<file path="config.mk">
export PLATFORM = ihp-sg13g2
export DESIGN_NAME = sm_fv_bank_rx
export DESIGN_NICKNAME = d
export VERILOG_FILES = /design/src/rtl/sm_fv_bank_rx.sv
export SDC_FILE = /design/constraint.sdc
export NUM_CORES = 1
export LEC_CHECK = 0
export BUFFER_PORTS_ARGS = -buffer_cell sg13g2_buf_1
export CAP_MARGIN = 15
export CELL_PAD_IN_SITES_DETAIL_PLACEMENT = 1
export CELL_PAD_IN_SITES_GLOBAL_PLACEMENT = 1
export CORE_MARGIN = 17
export CORE_UTILIZATION = 20
export DETAILED_ROUTE_END_ITERATION = 8
export GPL_TIMING_DRIVEN = 1
export MAX_ROUTING_LAYER = Metal4
export PLACE_DENSITY = 0.83
export SYNTH_ARGS = -nofsm -noshare
export SYNTH_HDL_FRONTEND = slang
export SYNTH_SLANG_ARGS = --single-unit
</file>
<file path="constraint.sdc">
create_clock -name clk -period 1.35 [get_ports clk]
set_input_delay 0.135 -clock clk [delete_from_list [all_inputs] [get_ports clk]]
set_output_delay 0.135 -clock clk [all_outputs]
set_load 0.01 [all_outputs]
</file>
<file path="src/rtl/sm_fv_bank_rx.sv">
// rtl/sm_fv_bank_rx.sv - small FV bank receive/serve controller
//
// Captures the sos/eos/A/FV_data beat stream from the big FV bank into the
// local small FV SRAM. It also serves node feature-vector reads to the Edge PEs
// as an sos/eos line stream tagged with the requesting PE.
//
// Ports:
//   clk, reset                  clock, synchronous active-low reset
//   in_sos/in_eos/in_addr/in_data  incoming beat stream (beat valid on sos,
//                                  and on every cycle while receiving)
//   rd_req/rd_node_id/rd_fv_num/rd_pe_tag  Edge PE read request
//   rd_ready                    request acceptance (IDLE only)
//   bank_valid                  bank holds a complete stream
//   sram_cen/sram_wen/sram_addr/sram_wdata/sram_rdata  SRAM macro port
//   pe_sos/pe_eos/pe_data/pe_tag  read line stream to Edge PEs
module sm_fv_bank_rx #(
  parameter int FV_BW          = 128,
  parameter int ADDR_W         = 9,
  parameter int LINES_PER_NODE = 8,
  parameter int NUM_PE         = 4,
  parameter int FVN_W          = 5
) (
  input  logic                                      clk,
  input  logic                                      reset,
  input  logic                                      in_sos,
  input  logic                                      in_eos,
  input  logic [ADDR_W-1:0]                         in_addr,
  input  logic [FV_BW-1:0]                          in_data,
  input  logic                                      rd_req,
  input  logic [ADDR_W-$clog2(LINES_PER_NODE)-1:0]  rd_node_id,
  input  logic [FVN_W-1:0]                          rd_fv_num,
  input  logic [$clog2(NUM_PE)-1:0]                 rd_pe_tag,
  output logic                                      rd_ready,
  output logic                                      bank_valid,
  output logic                                      sram_cen,
  output logic                                      sram_wen,
  output logic [ADDR_W-1:0]                         sram_addr,
  output logic [FV_BW-1:0]                          sram_wdata,
  input  logic [FV_BW-1:0]                          sram_rdata,
  output logic                                      pe_sos,
  output logic                                      pe_eos,
  output logic [FV_BW-1:0]                          pe_data,
  output logic [$clog2(NUM_PE)-1:0]                 pe_tag
);

  localparam int LPN_W = $clog2(LINES_PER_NODE);
  localparam int CNT_W = LPN_W + 1;
  localparam int TAG_W = $clog2(NUM_PE);

  typedef enum logic [1:0] {
    S_IDLE = 2'd0,
    S_RECV = 2'd1,
    S_RD   = 2'd2
  } state_t;

  state_t              state_q, state_d;
  logic [CNT_W-1:0]    cnt_q, cnt_d;
  logic [CNT_W-1:0]    lines_q, lines_d;
  logic [TAG_W-1:0]    tag_q, tag_d;
  logic [ADDR_W-1:0]   base_q, base_d;
  logic                bank_valid_q, bank_valid_d;

  // Two feature values per line: lines = ceil(fv_num/2), at least one line
  // and never more than the lines reserved per node.
  logic [FVN_W:0]      half_lines;
  logic [CNT_W-1:0]    req_lines;

  always_comb begin
    half_lines = ({1'b0, rd_fv_num} + (FVN_W+1)'(1)) >> 1;
    if (half_lines == '0)
      req_lines = CNT_W'(1);
    else if (half_lines > (FVN_W+1)'(LINES_PER_NODE))
      req_lines = CNT_W'(LINES_PER_NODE);
    else
      req_lines = CNT_W'(half_lines);
  end

  always_ff @(posedge clk) begin
    if (!reset) begin
      state_q      <= S_IDLE;
      cnt_q        <= '0;
      lines_q      <= '0;
      tag_q        <= '0;
      base_q       <= '0;
      bank_valid_q <= 1'b0;
    end else begin
      state_q      <= state_d;
      cnt_q        <= cnt_d;
      lines_q      <= lines_d;
      tag_q        <= tag_d;
      base_q       <= base_d;
      bank_valid_q <= bank_valid_d;
    end
  end

  always_comb begin
    state_d      = state_q;
    cnt_d        = cnt_q;
    lines_d      = lines_q;
    tag_d        = tag_q;
    base_d       = base_q;
    bank_valid_d = bank_valid_q;
    sram_cen     = 1'b1;
    sram_wen     = 1'b1;
    sram_addr    = '0;
    sram_wdata   = '0;
    pe_sos       = 1'b0;
    pe_eos       = 1'b0;
    pe_data      = '0;
    pe_tag       = '0;

    case (state_q)
      S_IDLE: begin
        if (in_sos) begin
          // A new stream always wins the port; a simultaneous read is dropped.
          sram_cen     = 1'b0;
          sram_wen     = 1'b0;
          sram_addr    = in_addr;
          sram_wdata   = in_data;
          bank_valid_d = in_eos;
          state_d      = in_eos ? S_IDLE : S_RECV;
        end else if (rd_req) begin
          tag_d     = rd_pe_tag;
          lines_d   = req_lines;
          base_d    = {rd_node_id, {LPN_W{1'b0}}};
          sram_cen  = 1'b0;
          sram_addr = {rd_node_id, {LPN_W{1'b0}}};
          cnt_d     = CNT_W'(1);
          state_d   = S_RD;
        end
      end

      S_RECV: begin
        // Every cycle inside a stream carries a beat; a stray sos is just data.
        sram_cen   = 1'b0;
        sram_wen   = 1'b0;
        sram_addr  = in_addr;
        sram_wdata = in_data;
        if (in_eos) begin
          bank_valid_d = 1'b1;
          state_d      = S_IDLE;
        end
      end

      S_RD: begin
        // cnt_q is the 1-based index of the line currently on sram_rdata.
        pe_data = sram_rdata;
        pe_tag  = tag_q;
        pe_sos  = (cnt_q == CNT_W'(1));
        if (in_sos) begin
          // Incoming stream pre-empts the read: this line closes the read.
          sram_cen     = 1'b0;
          sram_wen     = 1'b0;
          sram_addr    = in_addr;
          sram_wdata   = in_data;
          pe_eos       = 1'b1;
          cnt_d        = '0;
          bank_valid_d = in_eos;
          state_d      = in_eos ? S_IDLE : S_RECV;
        end else if (cnt_q == lines_q) begin
          pe_eos  = 1'b1;
          cnt_d   = '0;
          state_d = S_IDLE;
        end else begin
          sram_cen  = 1'b0;
          sram_addr = base_q + ADDR_W'(cnt_q);
          cnt_d     = cnt_q + CNT_W'(1);
        end
      end

      default: begin
        state_d = S_IDLE;
        cnt_d   = '0;
      end
    endcase

    // While reset is asserted the SRAM and PE ports must already be quiet,
    // before the state register has been cleared by a clock edge.
    if (!reset) begin
      sram_cen   = 1'b1;
      sram_wen   = 1'b1;
      sram_addr  = '0;
      sram_wdata = '0;
      pe_sos     = 1'b0;
      pe_eos     = 1'b0;
      pe_data    = '0;
      pe_tag     = '0;
    end
  end

  assign rd_ready   = (state_q == S_IDLE);
  assign bank_valid = bank_valid_q;

endmodule
</file>
==> results of run 1 <==
[where the power goes]
part	switching, W	internal (W)	total [W]
registers	0.0000119	0.000792	0.000804
clock network	0.000153	0.000275	0.000429
logic	0.000417	0.000403	0.000821
total	0.000582	0.00147	0.00205
[cell families after synthesis]
kind of cell    count (synthesis)  share of synthesized area, %
simple gates                  329                         54.48
xor+xnor                       13                         3.471
other cells                     1                        0.1335
flops                          19                         17.12
compound gates                 45                         8.139
buf+inv                        52                         16.66
[layer usage]
layer / global-route usage (%) / wire length (um) / vias up
Metal1: - / - / 2646
Metal2: 26.63 / 17980 / 2362
Metal3: 17.16 / 15760 / 98
Metal4: 0 / 807 / 0
Metal5: - / 0 / -
[flip-flops by register name (all words and copies together), names as in the netlist]
signal	cells
base_q	6
tag_q	2
lines_q	4
bank_valid	1
cnt_q	4
state_q	2
[final cells by class]
| type | instances | area (um2) | share of cell area, % |
|---|---|---|---|
| Inverter | 9 | 50.80 | 0.5211 |
| Clock buffer | 5 | 117.9 | 1.210 |
| Multi-Input combinational cell | 387 | 3596 | 36.89 |
| Timing Repair Buffer | 635 | 4908 | 50.34 |
| Tie cell | 19 | 137.9 | 1.414 |
| Sequential cell | 19 | 932.6 | 9.566 |
| Clock inverter | 1 | 5.443 | 0.05583 |
[final timing paths]
check	startpoint	end	slack, ns	cells after the start
worst min-delay path	in_eos	state_q[0]	0.16	2
worst min register to register	tag_q[0]	tag_q[0]	0.30	2
worst max-delay path	state_q[1]	sram_wdata[63]	0.07	8
worst max register to register	cnt_q[2]	cnt_q[1]	0.35	6
[layout by cell type (no fill, tap or decap)]
cell        n
or2_1       2
a221oi_1    2
a21oi_2     1
tiehi      19
inv_1       9
nand2b_1    5
nor4_1      2
nor2b_1     4
and4_1      2
nand2_1    29
a21oi_1    16
o21ai_1    17
a22oi_1     8
dfrbpq_1   18
buf_1     585
nand4_1     4
buf_2      34
nor3_1      2
buf_8      15
nand3b_1    1
nand2b_2    1
dfrbpq_2    1
a21o_1      1
inv_2       1
buf_4       5
nor2_2      2
nand3_1     7
nor3_2      1
xor2_1      5
and2_1    258
buf_16      1
nor2_1      7
xnor2_1     8
nand2_2     2
[worst register-to-register path: stages, from the launching register on]
cell,delay (ns)
dfrbpq_1,0.25
xnor2_1,0.12
nand4_1,0.09
buf_2,0.11
buf_1,0.12
a21oi_1,0.09
o21ai_1,0.08
[repair_timing]
item | CTS | global route
setup buffers | 4 | 0
endpoints found under the setup margin | 90 | 131
pin swaps | 1 | 1
resized for setup | 2 | 33
[per-stage QoR]
stage / instances / power [W] / area [um2] / setup slack (ns)
after floorplan: 477 / 0.001218 / 5567 / 0.3939
after CTS: 1075 / 0.002055 / 9667 / 0.003944
final: 1075 / 0.002054 / 9749 / 0.07346
after detailed placement: 1065 / 0.001611 / 9493 / 0.06748
after global placement: 1065 / 0.001592 / 9493 / 0.1348
after global routing: 1075 / 0.002167 / 9749 / 0.0002599
==> impl_metrics.py, run 1 <==
metrics = {
    "sta": {
        "setup_tns_ns": 0,
        "fin_crit_sh_pct": 94.56,
        "holdWs_ns": 0.1590,
        "period_needed_ns": 1.277,
        "finalHoldViolCount": 0,
        "rsz0062_at_grt": "true",
        "slew_headroom_pct": 91.06,
        "drv_fanout": 0,
        "fmax_ghz": 0.7834,
        "slew_viol_final": 0,
        "finalSetupViolations": 0,
        "tightest_slew_ns": 0.2242,
        "fin_worst_skew_ns": 0.001878,
    },
    "run": {
        "cap_viol_max_count": 0,
    },
    "power_and_ir_drop": {
        "pwr_density_cell_mw_per_mm2": 210.7,
        "power_leakage_nw": 977.4,
        "vdd_drop_max_v": 0.004623,
    },
    "yosys": {
        "synth_top_area_share_pct": 43.06,
        "syn_inst": 459,
        "synthFlopType": "dfrbpq_1",
        "avgSynthCellArea_um2": 11.84,
        "synth_area_leaders": "and2_1 (43%), dfrbpq_1 (17%), buf_8 (12%), nand2_1 (4.0%), buf_4 (2.9%)",
        "ys_ff_latch": 19,
        "synth_cell_types": 32,
        "ys_seq_area_share_pct": 17.12,
        "synth_most_common_cell": "and2_1",
        "syn_area_mm2": 0.005436,
        "yosysTopAreaCell": "and2_1",
        "ys_warn_count": 1,
        "yosys-top-cells-count": "and2_1 (258), nand2_1 (30), buf_8 (28)",
    },
    "floorplanning": {
        "taps": 0,
        "die_w_um": 198.9,
        "core_area_mm2": 0.02668,
        "start_util_pct": 20.37,
        "io_pins": 556,
        "std_cell_rows": 43,
        "dieArea_mm2": 0.03955,
        "die_h_um": 198.9,
    },
    "cts": {
        "clock_latency_ns": 0.14,
        "cts_max_path_buffers": 2,
        "numCtsBuffers": 5,
        "clk_pin_slew_worst_paths_ns": 0.03,
        "clock-sinks": 19,
        "postCtsHoldBufs": 0,
        "htreeDepth": 2,
        "clockRootBuffer": "buf_8",
        "cts_tree": "built",
    },
    "outcome": {
        "status": "finished clean",
    },
    "setup_path": {
        "cp-start-kind": "flop",
        "worstSetupPathType": "reg2out",
        "cp_top_family": "buffers and inverters",
        "crit_required_ns": 1.22,
        "cp.buffers_inverters": 5,
        "cp_common_cell": "buf_2",
        "critPathCaptureType": "primary output",
        "cp_slowest_stage_delay_ns": 0.19,
        "critPathMaxFanout": 8,
        "worstPathArrival_ns": 1.14,
        "crit_chain": "buf_2 -> nand2b_1 -> a21oi_2 -> buf_8 -> buf_16 -> buf_2 -> and2_1 -> buf_1",
        "crit_path_top_delay_cell": "dfrbpq_1",
    },
    "worst_hold_path": {
        "hp-class": "in2reg",
    },
    "routing": {
        "vias": 5106,
        "dr.first_iter.drc_count": 193,
        "route.detailed.drc": 0,
        "viasPerCell": 4.750,
        "drt-total-wl_um": 34550,
        "ant_nets": 0,
        "wire_per_inst_um": 32.14,
        "dr.pass1.iters": 4,
    },
    "final_layout": {
        "fin_nets": 1359,
        "drive_gt1_share_pct": 5.953,
        "fill_cells": 2291,
        "n_antenna_cell": 0,
        "syn_to_final_growth_pct": 79.34,
        "fin_util_pct": 36.54,
    },
    "grt": {
        "grt_overflow": 0,
        "grt_max_degree": 9,
        "antenna_found_initial": 0,
        "grt_usage_pct": 14.82,
        "grt_pass1_vias": 5109,
        "grt_pass1_wl_um": 46290,
    },
    "place": {
        "gp_congestion": 0.7720,
        "dpl.hpwl_um": 32410,
        "portBuffers": 555,
    },
}
No activity file was read; power rests on OpenSTA's default activity.
==> run 2: changes to the inputs <==
- CORE_UTILIZATION: 20 -> 17
- GPL_TIMING_DRIVEN: 1 -> default
- PLACE_DENSITY: 0.83 -> 0.74
- clock period: 1.35 -> 1 ns (I/O delays scaled with it)
==> run 2 against run 1 <==
  * Clock power is 37% higher
  * The flow now finishes with violations (setup timing)
  * Power rose by 58%
  * Utilization up 1.7 points
  * Global-route usage down 1.2 points
  * Clock skew about the same
==> impl_metrics.py, run 2 (synthesized netlist as in run 1, its figures left out) <==
metrics = {
    "routing": {
        "drt-total-wl_um": 37960,
        "wire_per_inst_um": 34.61,
        "viasPerCell": 4.972,
        "ant_nets": 0,
        "dr.first_iter.drc_count": 291,
        "route.detailed.drc": 0,
        "vias": 5454,
        "dr.pass1.iters": 4,
    },
    "floorplanning": {
        "die_w_um": 212.8,
        "io_pins": 556,
        "start_util_pct": 17.56,
        "std_cell_rows": 46,
        "die_h_um": 212.8,
        "core_area_mm2": 0.03096,
        "dieArea_mm2": 0.04529,
        "taps": 0,
    },
    "setup_path": {
        "cp.buffers_inverters": 4,
        "worstPathArrival_ns": 1.07,
        "cp_top_family": "buffers and inverters",
        "critPathMaxFanout": 8,
        "cp_slowest_stage_delay_ns": 0.19,
        "critPathCaptureType": "primary output",
        "cp_common_cell": "buf_16",
        "crit_path_top_delay_cell": "dfrbpq_2",
        "crit_chain": "nand2b_2 -> nor2_2 -> buf_8 -> buf_16 -> buf_16 -> and2_1 -> buf_2",
        "worstSetupPathType": "reg2out",
        "crit_required_ns": 0.90,
        "cp-start-kind": "flop",
    },
    "power_and_ir_drop": {
        "power_leakage_nw": 1189,
        "vdd_drop_max_v": 0.004076,
        "pwr_density_cell_mw_per_mm2": 273.7,
    },
    "sta": {
        "fin_worst_skew_ns": 0.002132,
        "setup_tns_ns": -28.15,
        "slew_viol_final": 0,
        "finalHoldViolCount": 0,
        "slew_headroom_pct": 90.77,
        "drv_fanout": 0,
        "fmax_ghz": 0.8575,
        "fin_crit_sh_pct": 116.6,
        "finalSetupViolations": 279,
        "tightest_slew_ns": 0.2316,
        "period_needed_ns": 1.166,
        "rsz0062_at_grt": "true",
        "fin_ws_ns": -0.1662,
    },
    "cts": {
        "clk_pin_slew_worst_paths_ns": 0.03,
        "cts_tree": "built",
        "numCtsBuffers": 5,
        "clock_latency_ns": 0.14,
        "postCtsHoldBufs": 0,
        "clock-sinks": 19,
        "clockRootBuffer": "buf_8",
        "htreeDepth": 2,
        "cts_max_path_buffers": 2,
    },
    "grt": {
        "grt_overflow": 0,
        "grt_max_degree": 9,
        "grt_pass1_wl_um": 49180,
        "antenna_found_initial": 0,
        "grt_pass1_vias": 5520,
        "grt_usage_pct": 13.61,
    },
    "place": {
        "gp_congestion": 0.7710,
        "portBuffers": 555,
        "dpl.hpwl_um": 31950,
    },
    "final_layout": {
        "drive_gt1_share_pct": 32.73,
        "largest_reg_flops": 6,
        "final_cell_mix": "buf_1 (333), and2_1 (256), buf_2 (250)",
        "fill_cells": 2438,
        "fin_util_pct": 38.28,
        "largestRegisters": "base_q x6, cnt_q x4, lines_q x4",
        "regMostFlops": "base_q",
        "syn_to_final_growth_pct": 118.1,
        "n_antenna_cell": 0,
        "fin_nets": 1381,
        "layout_commonest_cell": "buf_1",
    },
    "run": {
        "cap_viol_max_count": 0,
    },
    "worst_hold_path": {
        "hp-class": "in2reg",
    },
    "outcome": {
        "status": "finished, violations left",
        "failed_checks": "setup timing",
    },
}
-- run 2: cell count changes in the layout (fill, tap and decap cells not counted), sizes merged --
| cell | delta |
|---|---|
| buf | +22 |
-- run 2: final timing paths --
path / from / cells after the start / to / slack (ns)
worst min-delay path: in_eos / 2 / state_q[0] / 0.11
worst max-delay path: state_q[0] / 7 / pe_data[82] / -0.17
worst min register to register: tag_q[1] / 2 / tag_q[1] / 0.30
worst max register to register: state_q[0] / 8 / base_q[8] / -0.07
-- run 2: report_power, final --
part	total [W]	switching, W	internal (W)
Combinational	0.00157	0.000659	0.000909
Sequential	0.00109	0.0000149	0.00107
Clock	0.000589	0.000217	0.000371
Total	0.00324	0.000891	0.00235
-- run 2: final cells by class --
cell class	count	area [um2]	share of cell area [%]
Timing Repair Buffer	657	6935	58.50
Sequential cell	19	945.3	7.975
Clock inverter	1	5.443	0.04592
Clock buffer	5	117.9	0.9949
Inverter	9	52.62	0.4439
Multi-Input combinational cell	387	3660	30.87
Tie cell	19	137.9	1.163
-- run 2: metrics by stage --
stage          power (W)  cells  hold slack, ns  cell area [um2]  setup WS (ns)
4_1_cts         0.003040   1095          0.1037            11010        -0.1703
5_1_grt         0.003394   1097          0.1139            11850        -0.2630
3_5_place_dp    0.002205   1086          0.2634             9698        -0.1272
2_1_floorplan   0.001644    477          0.1559             5567        0.07889
6_report        0.003245   1097          0.1101            11850        -0.1662
3_3_place_gp    0.002184   1086          0.2677             9698       -0.07593
-- run 2: per-layer routing --
| layer | track usage, % | wire length [um] |
|---|---|---|
| Metal5 | - | 0 |
| Metal4 | 0.3506 | 984 |
| Metal3 | 16.34 | 17380 |
| Metal2 | 23.38 | 19600 |
-- run 2: repair_timing --
item	CTS	global route
pin swaps	89	62
setup buffers	3	4
gates resized for setup	295	118
setup endpoints to repair	284	288
==> run 3: changes to the inputs <==
- SKIP_CTS_REPAIR_TIMING: default -> 1
- TNS_END_PERCENT: default -> 5
==> run 3 against run 2 <==
  * The run still ends with setup timing unresolved
  * Critical path depth unchanged
  * Final area decreased by 8.3%
  * Sequential power about the same
  * Clock-buffer cell count unchanged
  * Sequential cell count unchanged
  * Via count decreased by 3.3%
  * Worst setup slack got worse by 0.0099 ns
  * Cell count decreased by 0.27%
  * Routed wire length decreased by 6.6%
  * Die area unchanged
  * Clock skew about the same
  * Maximum frequency decreased by 0.84%
  * Critical endpoint is now sram_wdata[23]
  * Largest cell class unchanged
==> impl_metrics.py, run 3 (synthesized netlist as in run 1, its figures left out) <==
metrics = {
    "final_layout": {
        "layout_commonest_cell": "buf_1",
        "fin_nets": 1378,
        "fin_util_pct": 35.09,
        "largestRegisters": "base_q x6, cnt_q x4, lines_q x4",
        "final_cells": 1094,
        "syn_to_final_growth_pct": 99.87,
        "largest_reg_flops": 6,
        "final_cell_mix": "buf_1 (338), buf_2 (265), and2_1 (258)",
        "regMostFlops": "base_q",
        "drive_gt1_share_pct": 31.17,
        "n_antenna_cell": 0,
    },
    "floorplanning": {
        "std_cell_rows": 46,
        "die_w_um": 212.8,
        "taps": 0,
        "start_util_pct": 17.56,
        "die_h_um": 212.8,
        "io_pins": 556,
        "core_area_mm2": 0.03096,
        "dieArea_mm2": 0.04529,
    },
    "cts": {
        "numCtsBuffers": 5,
        "clk_pin_slew_worst_paths_ns": 0.03,
        "cts_max_path_buffers": 2,
        "clock-sinks": 19,
        "clock_latency_ns": 0.14,
        "htreeDepth": 2,
        "clockRootBuffer": "buf_8",
        "cts_tree": "built",
    },
    "grt": {
        "grt_pass1_vias": 5299,
        "antenna_found_initial": 0,
        "grt_max_degree": 9,
        "grt_usage_pct": 12.64,
        "grt_overflow": 0,
        "grt_pass1_wl_um": 45670,
    },
    "place": {
        "dp.cells": 1086,
        "gp_congestion": 0.7710,
        "portBuffers": 555,
        "dpl.hpwl_um": 31950,
    },
    "setup_path": {
        "endpoint": "sram_wdata[23]",
        "critPathLaunch": "state_q[1]",
        "critPathCaptureType": "primary output",
        "cp-start-kind": "flop",
        "reg2reg_slack_ns": -0.01,
        "critPathMaxFanout": 8,
        "reg2reg_depth": 8,
        "crit_required_ns": 0.90,
        "r2r-start": "state_q[0]",
        "worstSetupPathType": "reg2out",
        "worstPathArrival_ns": 1.08,
        "r2r_end": "base_q[6]",
    },
    "power_and_ir_drop": {
        "pwr_density_cell_mw_per_mm2": 274.3,
        "vdd_drop_max_v": 0.004085,
        "p_total_w": 0.002981,
        "power_leakage_nw": 1220,
    },
    "routing": {
        "route.detailed.drc": 0,
        "dr.pass1.iters": 4,
        "viasPerCell": 4.820,
        "drt-total-wl_um": 35470,
        "vias": 5273,
        "dr.first_iter.drc_count": 295,
        "ant_nets": 0,
        "wire_per_inst_um": 32.42,
    },
    "sta": {
        "slew_viol_final": 0,
        "finalHoldViolCount": 0,
        "fin_worst_skew_ns": 0.001810,
        "fmax_ghz": 0.8503,
        "finalSetupViolations": 278,
        "fin_ws_ns": -0.1761,
        "rsz0062_at_grt": "true",
        "slew_headroom_pct": 90.61,
        "setup_tns_ns": -25.39,
        "period_needed_ns": 1.176,
        "fin_crit_sh_pct": 117.6,
        "tightest_slew_ns": 0.2354,
        "drv_fanout": 0,
    },
    "outcome": {
        "failed_checks": "setup timing",
        "status": "finished, violations left",
    },
    "worst_hold_path": {
        "hp-class": "in2reg",
        "min-delay-start": "in_eos",
    },
    "run": {
        "cap_viol_max_count": 0,
    },
}
[run 3: cell count changes in the layout (fill, tap and decap cells not counted), sizes merged]
cell and change:
buf -3
[run 3: worst min path at each step]
stage / slack (ns) / cells past startpoint / end
after floorplan: 0.16 / 1 / state_q[0]
after global routing: 0.12 / 2 / state_q[0]
after CTS: 0.10 / 2 / state_q[0]
after global placement: 0.27 / 2 / state_q[0]
final: 0.11 / 2 / state_q[0]
after detailed placement: 0.26 / 2 / state_q[0]
[run 3: stage by stage]
stage | setup WS [ns] | hold WS (ns) | instance area [um2]
detailed placement | -0.1272 | 0.2634 | 9698
floorplan | 0.07889 | 0.1559 | 5567
CTS | -0.2943 | 0.1036 | 9821
finish | -0.1761 | 0.1082 | 10860
global route | -0.2455 | 0.1154 | 10860
global placement | -0.07593 | 0.2677 | 9698
[run 3: worst max-delay path: stages, from the launching register on]
cell and delay, ns:
dfrbpq_2 0.19, nand2b_1 0.10, a21oi_2 0.13, buf_8 0.13, buf_8 0.08, buf_2 0.09, and2_1 0.10, buf_1 0.11
[run 3: cell type report]
cell class,instances,area (um2)
fillers,2498,20100
repair buffers,654,5986
multi-input cells,387,3622
flip-flops and latches,19,945.3
tie cells,19,137.9
clock buffers,5,117.9
inverters,9,50.80
clock inverters,1,5.443
[run 3: power by group]
| part | switching (W) | internal, W |
|---|---|---|
| logic | 0.000597 | 0.000711 |
| registers | 0.0000147 | 0.00107 |
| clock network | 0.000213 | 0.000371 |
[run 3: routing by layer]
metal / GRT usage [%] / vias up / routed length, um
Metal4: 0 / 0 / 558
Metal3: 15.67 / 82 / 16830
Metal2: 21.40 / 2496 / 18090
Metal1: - / 2695 / -
Metal5: - / - / 0
